`src/rtl/alu_sched_pkg.sv`:
```
// Shared constants and types for the two-requester ALU scheduler.
`timescale 1ns/1ps
package alu_sched_pkg;

  localparam logic [2:0] ALU_FWD = 3'b000;
  localparam logic [2:0] ALU_ADD = 3'b001;
  localparam logic [2:0] ALU_AND = 3'b010;
  localparam logic [2:0] ALU_OR  = 3'b011;

  localparam int CNT_W = 4;

  typedef enum logic [1:0] {
    IDLE = 2'b00,
    EXEC = 2'b01,
    RESP = 2'b10
  } state_e;

  // Opcodes with the top bit set are reserved and never reach the ALU.
  function automatic logic is_reserved(input logic [2:0] op);
    return op[2];
  endfunction

endpackage

```
`src/rtl/alu_rr_arb.sv`:
```
// Two-way round-robin arbiter: a lone requester wins, a tie goes to the one not granted last.
`timescale 1ns/1ps
module alu_rr_arb (
  input  logic valid0_i,
  input  logic valid1_i,
  input  logic last_grant_i,
  output logic grant_valid_o,
  output logic grant_idx_o
);

  assign grant_valid_o = valid0_i | valid1_i;
  assign grant_idx_o   = (valid0_i && valid1_i) ? ~last_grant_i : valid1_i;

endmodule

```
`src/rtl/alu_scheduler.sv`:
```
// Shares one ALU between two requesters; one operation in flight at a time.
// Optional macro ALU_SCHED_ZERO_FLAG_EN adds rsp0_zero/rsp1_zero outputs.
`timescale 1ns/1ps
module alu_scheduler
  import alu_sched_pkg::*;
#(
  parameter int ADD_LAT   = 2,
  parameter int LOGIC_LAT = 1
) (
  input  logic       clk,
  input  logic       reset_n,
  input  logic       req0_valid,
  output logic       req0_ready,
  input  logic [2:0] req0_op,
  input  logic [7:0] req0_a,
  input  logic [7:0] req0_b,
  output logic       rsp0_valid,
  input  logic       rsp0_ready,
  output logic [7:0] rsp0_result,
  output logic       rsp0_err,
  input  logic       req1_valid,
  output logic       req1_ready,
  input  logic [2:0] req1_op,
  input  logic [7:0] req1_a,
  input  logic [7:0] req1_b,
  output logic       rsp1_valid,
  input  logic       rsp1_ready,
  output logic [7:0] rsp1_result,
  output logic       rsp1_err,
`ifdef ALU_SCHED_ZERO_FLAG_EN
  output logic       rsp0_zero,
  output logic       rsp1_zero,
`endif
  output logic [7:0] alu_data1,
  output logic [7:0] alu_data2,
  output logic [2:0] alu_select,
  input  logic [7:0] alu_result
);

  localparam logic [CNT_W-1:0] ADD_CNT   = CNT_W'(ADD_LAT - 1);
  localparam logic [CNT_W-1:0] LOGIC_CNT = CNT_W'(LOGIC_LAT - 1);

  state_e           state_q, state_d;
  logic [CNT_W-1:0] cnt_q, cnt_d;
  logic             gidx_q, gidx_d;
  logic             last_grant_q, last_grant_d;
  logic [2:0]       op_q, op_d;
  logic [7:0]       a_q, a_d;
  logic [7:0]       b_q, b_d;
  logic [7:0]       result_q, result_d;
  logic             err_q, err_d;
`ifdef ALU_SCHED_ZERO_FLAG_EN
  logic             zero_q, zero_d;
`endif

  logic       grant_valid;
  logic       grant_idx;
  logic [2:0] sel_op;
  logic [7:0] sel_a;
  logic [7:0] sel_b;
  logic       sel_rsp_ready;

  alu_rr_arb u_arb (
    .valid0_i      (req0_valid),
    .valid1_i      (req1_valid),
    .last_grant_i  (last_grant_q),
    .grant_valid_o (grant_valid),
    .grant_idx_o   (grant_idx)
  );

  assign sel_op        = grant_idx ? req1_op : req0_op;
  assign sel_a         = grant_idx ? req1_a  : req0_a;
  assign sel_b         = grant_idx ? req1_b  : req0_b;
  assign sel_rsp_ready = gidx_q ? rsp1_ready : rsp0_ready;

  assign req0_ready  = (state_q == IDLE) && grant_valid && !grant_idx;
  assign req1_ready  = (state_q == IDLE) && grant_valid &&  grant_idx;
  assign rsp0_valid  = (state_q == RESP) && !gidx_q;
  assign rsp1_valid  = (state_q == RESP) &&  gidx_q;
  assign rsp0_result = result_q;
  assign rsp1_result = result_q;
  assign rsp0_err    = err_q;
  assign rsp1_err    = err_q;
`ifdef ALU_SCHED_ZERO_FLAG_EN
  assign rsp0_zero   = rsp0_valid & zero_q;
  assign rsp1_zero   = rsp1_valid & zero_q;
`endif

  // The ALU drive registers only change on a legal accept, so they persist outside EXEC.
  assign alu_select = op_q;
  assign alu_data1  = a_q;
  assign alu_data2  = b_q;

  // Next-state and datapath load decisions.
  always_comb begin
    state_d      = state_q;
    cnt_d        = cnt_q;
    gidx_d       = gidx_q;
    last_grant_d = last_grant_q;
    op_d         = op_q;
    a_d          = a_q;
    b_d          = b_q;
    result_d     = result_q;
    err_d        = err_q;
`ifdef ALU_SCHED_ZERO_FLAG_EN
    zero_d       = zero_q;
`endif
    case (state_q)
      IDLE: begin
        if (grant_valid) begin
          gidx_d = grant_idx;
          if (!is_reserved(sel_op)) begin
            op_d    = sel_op;
            a_d     = sel_a;
            b_d     = sel_b;
            cnt_d   = (sel_op == ALU_ADD) ? ADD_CNT : LOGIC_CNT;
            state_d = EXEC;
          end else begin
            result_d = 8'h00;
            err_d    = 1'b1;
`ifdef ALU_SCHED_ZERO_FLAG_EN
            zero_d   = 1'b0;
`endif
            state_d  = RESP;
          end
        end else begin
          state_d = IDLE;
        end
      end
      EXEC: begin
        if (cnt_q == {CNT_W{1'b0}}) begin
          result_d = alu_result;
          err_d    = 1'b0;
`ifdef ALU_SCHED_ZERO_FLAG_EN
          zero_d   = (alu_result == 8'h00);
`endif
          state_d  = RESP;
        end else begin
          cnt_d = cnt_q - {{(CNT_W-1){1'b0}}, 1'b1};
        end
      end
      RESP: begin
        if (sel_rsp_ready) begin
          last_grant_d = gidx_q;
          state_d      = IDLE;
        end else begin
          state_d = RESP;
        end
      end
      default: begin
        state_d = IDLE;
      end
    endcase
  end

  // State and datapath registers; last_grant resets to 1 so requester 0 wins first.
  always_ff @(posedge clk or negedge reset_n) begin
    if (!reset_n) begin
      state_q      <= IDLE;
      cnt_q        <= {CNT_W{1'b0}};
      gidx_q       <= 1'b0;
      last_grant_q <= 1'b1;
      op_q         <= 3'b000;
      a_q          <= 8'h00;
      b_q          <= 8'h00;
      result_q     <= 8'h00;
      err_q        <= 1'b0;
`ifdef ALU_SCHED_ZERO_FLAG_EN
      zero_q       <= 1'b0;
`endif
    end else begin
      state_q      <= state_d;
      cnt_q        <= cnt_d;
      gidx_q       <= gidx_d;
      last_grant_q <= last_grant_d;
      op_q         <= op_d;
      a_q          <= a_d;
      b_q          <= b_d;
      result_q     <= result_d;
      err_q        <= err_d;
`ifdef ALU_SCHED_ZERO_FLAG_EN
      zero_q       <= zero_d;
`endif
    end
  end

endmodule
```
`config.mk`:
```
export PLATFORM = ihp-sg13g2
export DESIGN_NAME = alu_scheduler
export DESIGN_NICKNAME = d
export VERILOG_FILES = /design/src/rtl/alu_sched_pkg.sv /design/src/rtl/alu_rr_arb.sv /design/src/rtl/alu_scheduler.sv
export SDC_FILE = /design/constraint.sdc
export NUM_CORES = 1
export LEC_CHECK = 0
export ABC_AREA = 1
export BUFFER_PORTS_ARGS = -buffer_cell sg13g2_buf_4
export CORE_MARGIN = 22
export CORE_UTILIZATION = 40
export CTS_CLUSTER_DIAMETER = 150
export DETAILED_ROUTE_END_ITERATION = 6
export GPL_ROUTABILITY_DRIVEN = 0
export PLACE_DENSITY = 0.68
export SLEW_MARGIN = 20
export SYNTH_ARGS = -nofsm -noshare
export SYNTH_HDL_FRONTEND = slang
export SYNTH_SLANG_ARGS = --single-unit
```
`constraint.sdc`:
```
create_clock -name clk -period 1 [get_ports clk]
set_input_delay 0.2 -clock clk [delete_from_list [all_inputs] [get_ports clk]]
set_output_delay 0.2 -clock clk [all_outputs]
set_load 0.01 [all_outputs]
```
==> results of run 1 <==
repair_timing:
item,4_1_cts,5_1_grt
setup endpoints to repair,3,26
setup buffers,15,4
pin swaps,4,8
resized for setup,9,21
gates cloned,0,0
cells by family after synthesis:
logic type      after synthesis
simple gates                 99
other cells                   1
flops                        35
buf+inv                      39
compound gates               47
xor+xnor                      1
final cells by class:
type | instances | area (sq um)
fill | 406 | 2580
timing repair buffer | 139 | 2020
sequential | 35 | 1720
multi-input combinational | 147 | 1280
clock buffer | 9 | 131
inverter | 20 | 118
clock inverter | 5 | 27.2
tie | 1 | 7.26
stage by stage:
stage	cell area (sq um)	setup WS (ps)
3_3_place_gp	4830	32.4
2_1_floorplan	3310	106
3_5_place_dp	4830	-32.2
5_1_grt	5310	-104
6_report	5310	-51.5
4_1_cts	5130	-37.6
power breakdown:
part	switching, mW	internal [mW]
sequential	0.240	2.71
clock	0.325	0.344
combinational	1.07	1.42
total	1.63	4.47
worst max-delay path, stage by stage, from the launching register on:
cell	delay [ps]
dfrbpq_2	190
nor2_2	70
o21ai_1	70
buf_2	110
nor2_2	90
buf_4	110
registers in the layout, summed over array words and instances (netlist names):
signal and cells:
alu_data1 8, gidx_q 1, cnt_q 4, alu_data2 8
last_grant_q 1, state_q 2, rsp0_err 1, rsp0_result 8
alu_select 2
layout by cell type, fill, tap and decap left out:
cell type,Yosys,routed
a21o_1,1,1
a21oi_1,7,7
and3_1,1,1
buf_1,13,25
buf_16,0,4
buf_2,1,7
buf_4,1,101
buf_8,4,11
dfrbpq_1,35,32
dfrbpq_2,0,3
inv_1,16,20
inv_2,4,5
nand2_1,55,52
nand2_2,5,8
nand2b_1,18,18
nand3_1,9,9
nor2_1,4,2
nor2_2,4,6
nor2b_2,0,1
nor3_1,2,1
nor3_2,0,1
o21ai_1,39,39
tielo,1,1
xnor2_1,1,1
how the worst max path moves through the flow:
| stage | slack [ps] | from | to |
|---|---|---|---|
| floorplan | 110 | req0_valid | alu_data1[1] |
| global placement | 30 | req0_valid | rsp0_result[6] |
| detailed placement | -30 | req0_valid | rsp0_result[0] |
| CTS | -40 | state_q[0] | req1_ready |
| global route | -100 | state_q[0] | req1_ready |
| finish | -50 | state_q[1] | req1_ready |
per-layer routing:
metal | vias to the layer above | track usage | part of all wire
Metal1 | 993 | - | -
Metal2 | 750 | 0.155 | 0.54
Metal5 | - | 0 | 0
Metal4 | 0 | 0 | 0.0037
Metal3 | 10 | 0.102 | 0.45
==> qor.txt, run 1 <==
Hold Crit Depth = 3
Hold EP = rsp0_result[4]
FF-to-FF path depth = 10
Chip Height = 135 microns
Compound-Gate Fraction of Synth Area = 0.130
Critical path data arrival time = 850 ps
Reg2reg end = cnt_q[0]
Placed insts = 325
H-tree depth = 3
Worst-path clk slew = 40 ps
Routed length per instance = 22.9 microns
Post-DRT Antenna Nets = 0
XOR/XNOR Fraction of Synth Area = 0.00439
Share of the synthesized area in the top cell type = 0.519
Max-fanout violation count = 0
Cell taking the most area after synthesis = dfrbpq_1
Main synth FF type = dfrbpq_1
Detail Route Metal4 WL = 30 microns
Die Wd = 135 microns
Vias per std cell = 4.92
Power after layout = 6.10 mW
Num ports = 93
Crit path required time = 800 ps
Worst-Margin Slew = 231 ps
Max-cap violations = 0
Synth Register Bits = 35
Synth area leaders = dfrbpq_1, nand2_1, o21ai_1, nand2b_1, buf_1
Mapped Cells = 222
Synthesized area = 3310 sq um
Worst setup SP type = flop
Core area = 7890 sq um
TritonCTS clock tree = done
Violation count after the first detailed-route iteration = 67
IO Port Bufs = 91
Post-layout util = 0.673
Fmax = 0.951 GHz
Register area share after synthesis = 0.519
RSZ-0062 raised after global routing = true
Max-slew violation count = 0
Violated checks = negative setup slack
CTS Hold Bufs = 0
Final std cells w/o fill = 356
Area share of and/or/nand/nor cells after synthesis = 0.245
Status = finished, violations left
Starting Density = 0.419
Std cell rows = 23
CP max FO = 4
Worst setup margin = -51.5 ps
CTS Root Buffer Type = buf_4
Fin crit period = 1050 ps
Initial antenna violation count = 0
Diode count = 0
Final hold violations = 0
Share of cells above drive strength 1 = 0.413
Relative slew slack = 0.908
Fin nets = 405
First-pass GRT wire length = 12000 microns
Drt pass-1 iters = 4
Worst setup path class = reg -> out
Detail Placement HPWL = 6650 microns
Worst r2r src = last_grant_q
Worst R2R Setup Slack = 50 ps
Routed WL = 8140 microns
Setup TNS = -71.5 ps
CP endpoint kind = primary output
Overall routing resource usage = 0.0627
Smallest hold slack = 142 ps
Clk buf depth = 2
Number of global-route vias before repair = 1862
Hold path startpoint = alu_result[4]
Synth cell types = 21
WL Metal2 = 4430 microns
Worst vdd ir = 0.00696 V
Lkg Pwr = 206 nW
Grt total ovfl = 0
Fin crit share = 1.05
Worst hold path type = in -> reg
Largest net degree at the start of global routing = 9
Num Clock Sinks = 35
Syn_nets = 274
Post-synth top cells = nand2_1, o21ai_1, dfrbpq_1
Post-synthesis mux area share = 0
Count leader, synth = nand2_1
Avg Cell Area, Syn = 14.9 sq um
Worst-Skew Late Latency = 220 ps
DR WL Metal3 = 3670 microns
# setup viols final = 2
Residual DRC = 0
TritonCTS buffer count = 9
Synth-to-layout area growth = 60.6%
N_taps = 0
Vias = 1753
Die area = 18200 sq um
Largest family of logic cells by synthesized area = simple AND/OR/NAND/NOR gates
Synth warn = 1
Layout Skew = 2.49 ps
Power Density = 1150 nW/um^2
No activity file was read; power rests on OpenSTA's default activity.
==> inputs of run 2 (changes only) <==
--- a/config.mk
+++ b/config.mk
@@ -13,6 +13,7 @@
 export DETAILED_ROUTE_END_ITERATION = 6
 export GPL_ROUTABILITY_DRIVEN = 0
 export PLACE_DENSITY = 0.68
+export SKIP_LAST_GASP = 1
 export SLEW_MARGIN = 20
 export SYNTH_ARGS = -nofsm -noshare
 export SYNTH_HDL_FRONTEND = slang
==> run 2 against run 1 <==
  * The run still ends with negative setup slack unresolved
  * Sequential power is essentially flat
  * Combinational power shrank 2%
  * Clock skew is essentially flat
  * Global-route usage is essentially flat
  * Sequential share of layout area grew 0.48 points
  * Final area shrank 1.5%
  * Largest cell class unchanged
==> qor.txt, run 2 (synthesis gave the netlist of run 1 again) <==
Status = finished, violations left
Violated checks = negative setup slack
Clk buf depth = 2
Synth-to-layout area growth = 58.2%
CTS Hold Bufs = 0
Share of cells above drive strength 1 = 0.404
IO Port Bufs = 91
N_taps = 0
Std cell rows = 23
Fin nets = 403
Max-slew violation count = 0
RSZ-0062 raised after global routing = true
Final hold violations = 0
Relative slew slack = 0.908
Core area = 7890 sq um
Fin crit period = 1050 ps
Post-layout util = 0.663
Hold path startpoint = alu_result[4]
Number of global-route vias before repair = 1860
Diode count = 0
Initial antenna violation count = 0
Worst setup margin = -46.7 ps
Max-cap violations = 0
WL Metal2 = 4350 microns
Fmax = 0.955 GHz
H-tree depth = 3
Detail Route Metal4 WL = 28 microns
First-pass GRT wire length = 12000 microns
Vias = 1740
TritonCTS clock tree = done
Starting Density = 0.419
Design area = 5230 sq um
Worst-path clk slew = 40 ps
Largest net degree at the start of global routing = 9
Power Density = 1150 nW/um^2
Die area = 18200 sq um
Overall routing resource usage = 0.0627
Layout Skew = 2.24 ps
Worst-Margin Slew = 231 ps
Routed length per instance = 22.7 microns
Grt total ovfl = 0
CP endpoint kind = primary output
Most frequent cells in the layout = buf_4, nand2_1, o21ai_1
Violation count after the first detailed-route iteration = 58
Crit path required time = 800 ps
Fin crit share = 1.05
Worst setup SP type = flop
Worst hold path type = in -> reg
Worst r2r src = last_grant_q
Most common cell after layout, fill and taps aside = buf_4
CTS Root Buffer Type = buf_4
Vias per std cell = 4.92
Residual DRC = 0
Detail Placement HPWL = 6650 microns
CP startpoint = state_q[1]
Critical path data arrival time = 850 ps
Worst vdd ir = 0.00697 V
Num Clock Sinks = 35
Worst setup path class = reg -> out
Setup WS pre-CTS = -32.2 ps
Die Wd = 135 microns
DR WL Metal3 = 3660 microns
Post-DRT Antenna Nets = 0
CP max FO = 4
Num ports = 93
TritonCTS buffer count = 9
Chip Height = 135 microns
Worst-Skew Late Latency = 220 ps
DP Area = 4830 sq um
Max-fanout violation count = 0
# setup viols final = 2
Lkg Pwr = 209 nW
Drt pass-1 iters = 4
Routed WL = 8030 microns
## run 2: critical path, cell delays in order, from the launching register on
cell and delay (ps):
dfrbpq_2 190, nor2_2 60, o21ai_1 70, buf_2 110
nor2_2 90, buf_4 110
## run 2: path summary, 6_finish.rpt
kind / to / depth (start not counted) / slack (ps)
min in group asynchronous: alu_select[0] / 1 / 190
worst min register to register: cnt_q[3] / 2 / 280
worst max-delay path: req1_ready / 5 / -50
worst max register to register: alu_data1[1] / 10 / 60
max in group asynchronous: rsp0_err / 2 / 520
worst min-delay path: rsp0_result[4] / 3 / 140
## run 2: per-layer routing
layer,track usage,vias to the layer above,share of wire
Metal5,0,-,0
Metal4,0,0,0.0035
Metal3,0.102,8,0.46
Metal2,0.156,743,0.54
Metal1,-,989,-
## run 2: final cells by class
class,instances,area [sq um]
clock buffers,9,131
clock inverters,5,27.2
fillers,414,2660
inverters,20,122
multi-input cells,147,1280
flip-flops and latches,35,1720
tie cells,1,7.26
repair buffers,137,1940
## run 2: power by group
group,switching [mW],internal (mW)
Sequential,0.240,2.71
Clock,0.323,0.344
Combinational,1.05,1.37
## run 2: timing repair
| action | in CTS | in global routing |
|---|---|---|
| resized for setup | 8 | 18 |
| pin swaps | 4 | 7 |
| endpoints found under the setup margin | 3 | 27 |
| setup buffers | 15 | 3 |
| endpoints found under the hold margin | 0 | 0 |
## run 2: stage by stage
stage	power, mW	setup TNS [ps]	hold WS, ps	cells
3_3_place_gp	5.15	0	269	325
2_1_floorplan	3.93	0	249	222
3_5_place_dp	5.19	-42.7	269	325
5_1_grt	6.39	-222	129	354
4_1_cts	6.01	-141	133	354
6_report	6.04	-51.7	142	354
==> inputs of run 3 (changes only) <==
--- a/config.mk
+++ b/config.mk
@@ -18,3 +18,4 @@
 export SYNTH_ARGS = -nofsm -noshare
 export SYNTH_HDL_FRONTEND = slang
 export SYNTH_SLANG_ARGS = --single-unit
+export TNS_END_PERCENT = 1
==> constraint.sdc (replaced) <==
create_clock -name clk -period 1 [get_ports clk]
set_input_delay 0 -clock clk [delete_from_list [all_inputs] [get_ports clk]]
set_output_delay 0 -clock clk [all_outputs]
set_load 0.01 [all_outputs]
==> run 3 against run 2 <==
  * The flow now finishes without violations
  * Worst setup slack better by 82 ps
  * Combinational power down 11%
  * Largest cell class unchanged
  * Power down 4.1%
  * Hold slack worse by 140 ps
  * Highest routed layer unchanged
  * Via count down 1.3%
  * Critical endpoint is now alu_data2[1]
==> qor.txt, run 3 (synthesis gave the netlist of run 1 again) <==
Status = completed
DR WL Metal3 = 3660 microns
N_taps = 0
Clk buf depth = 2
Worst-Margin Slew = 230 ps
Worst vdd ir = 0.00844 V
Number of global-route vias before repair = 1899
Starting Density = 0.419
Power Density = 1120 nW/um^2
Worst hold path type = in -> reg
Logic gate share of total power = 0.375
Lkg Pwr = 218 nW
Switching power total = 1.55 mW
Std cell rows = 23
First-pass GRT wire length = 11900 microns
Largest stage delay on the critical path = 190 ps
Worst-path clk slew = 40 ps
Diode count = 0
Crit path top cell by count = nand2_2
Layout Skew = 3.32 ps
Largest net degree at the start of global routing = 9
Relative slew slack = 0.908
Detail Route Metal4 WL = 19 microns
DP Area = 4680 sq um
TritonCTS buffer count = 9
Pint = 4.24 mW
CP cell instances = inv_2, nand2_2, nand3_1, nand2_2, nand2_2, buf_8, buf_8, o21ai_1
Grt total ovfl = 0
Most frequent cells in the layout = buf_4, nand2_1, o21ai_1
Routing usage on Metal3 = 0.102
Die area = 18200 sq um
Sw Share = 0.268
CP endpoint kind = flop
Worst setup SP type = flop
IO Port Bufs = 91
CTS Root Buffer Type = buf_4
Initial antenna violation count = 0
Core area = 7890 sq um
Routed length per instance = 22.7 microns
Post-DRT Antenna Nets = 0
Setup TNS = 0 ps
Slowest-stage cell, CP = dfrbpq_2
Max-slew violation count = 0
RSZ-0062 raised after global routing = true
Violation count after the first detailed-route iteration = 52
Fin nets = 402
Worst setup path class = reg -> reg
Residual DRC = 0
Design area = 5160 sq um
Clk pwr share = 0.115
Final hold violations = 0
Chip Height = 135 microns
WL Metal2 = 4350 microns
Most common cell after layout, fill and taps aside = buf_4
Max-fanout violation count = 0
Sequential share of power = 0.510
Overall routing resource usage = 0.0625
Detail Placement HPWL = 6490 microns
CP max FO = 7
Fmax = 1.04 GHz
Routed WL = 8030 microns
Drt pass-1 iters = 4
H-tree depth = 3
Num ports = 93
Die Wd = 135 microns
Share of cells above drive strength 1 = 0.371
Grt Metal4 use = 0
Worst-Skew Late Latency = 220 ps
Fin crit period = 965 ps
GR Util Metal2 = 0.155
Smallest hold slack = 2.62 ps
Critical path data arrival time = 1060 ps
Fillers = 395
Vias = 1718
Fin crit share = 0.965
Synth-to-layout area growth = 56.0%
Max-cap violations = 0
Num Clock Sinks = 35
Crit path required time = 1100 ps
TritonCTS clock tree = done
Top Usage Layer GRT = Metal2
Vias per std cell = 4.87
# setup viols final = 0
## run 3: cell count changes in the layout (fill, tap and decap cells not counted)
cell and delta:
nor3_1 +1, buf_16 -2, buf_1 -7, inv_4 -1, dlygate4sd3_1 +14, nor3_2 -1, nand2_1 +2, nand2_2 -2
buf_8 -6, inv_1 +1
## run 3: what timing repair did
| item | CTS | global route |
|---|---|---|
| endpoints found under the setup margin | 0 | 29 |
| setup buffers | 0 | 8 |
| endpoints found under the hold margin | 17 | 0 |
| resized for setup | 0 | 10 |
| hold buffers | 14 | 0 |
## run 3: power by group through the flow
stage	Combinational (mW)	Sequential [mW]	Clock, mW
2_1_floorplan	0.926	3.00	0
3_3_place_gp	2.08	2.96	0
3_5_place_dp	2.11	2.97	0
4_1_cts	2.15	2.95	0.687
5_1_grt	2.40	3.01	0.741
6_report	2.17	2.96	0.668
## run 3: metal layers
metal | vias to the layer above | part of all wire
Metal2 | 728 | 0.54
Metal1 | 984 | -
Metal5 | - | 0
Metal3 | 6 | 0.46
Metal4 | 0 | 0.0024
## run 3: final timing paths
kind                       depth (start not counted)  slack (ps)            end    startpoint
max                                                8          40   alu_data2[1]  last_grant_q
min                                                3           3   alu_data2[4]     req1_b[4]
max reg2reg                                        8          40   alu_data2[1]  last_grant_q
min reg2reg                                        2         280       cnt_q[3]      cnt_q[3]
max in group asynchronous                          3         340  alu_select[0]       reset_n
min in group asynchronous                          2         370   alu_data1[4]       reset_n
## run 3: layout make-up
class,count,area (sq um),area share
Clock inverter,5,27.2,0.00528
Tie cell,1,7.26,0.00141
Inverter,20,116,0.0225
Timing Repair Buffer,136,1890,0.366
Clock buffer,9,131,0.0253
Multi-Input combinational cell,147,1270,0.246
Sequential cell,35,1720,0.334
## run 3: stage by stage
stage	instances	util	setup WS (ps)	power, mW
after floorplan	222	-	108	3.93
after global placement	317	0.594	65.6	5.04
after CTS	345	0.643	0.332	5.79
after detailed placement	317	0.594	21.6	5.08
final	353	0.654	35.3	5.79
after global routing	353	0.654	-33.6	6.15
## run 3: critical path, delay by kind of cell (launching register included)
family          cells  cell delay (ps)
buf+inv             3              220
flops               1              190
compound gates      1               90
simple gates        4              340
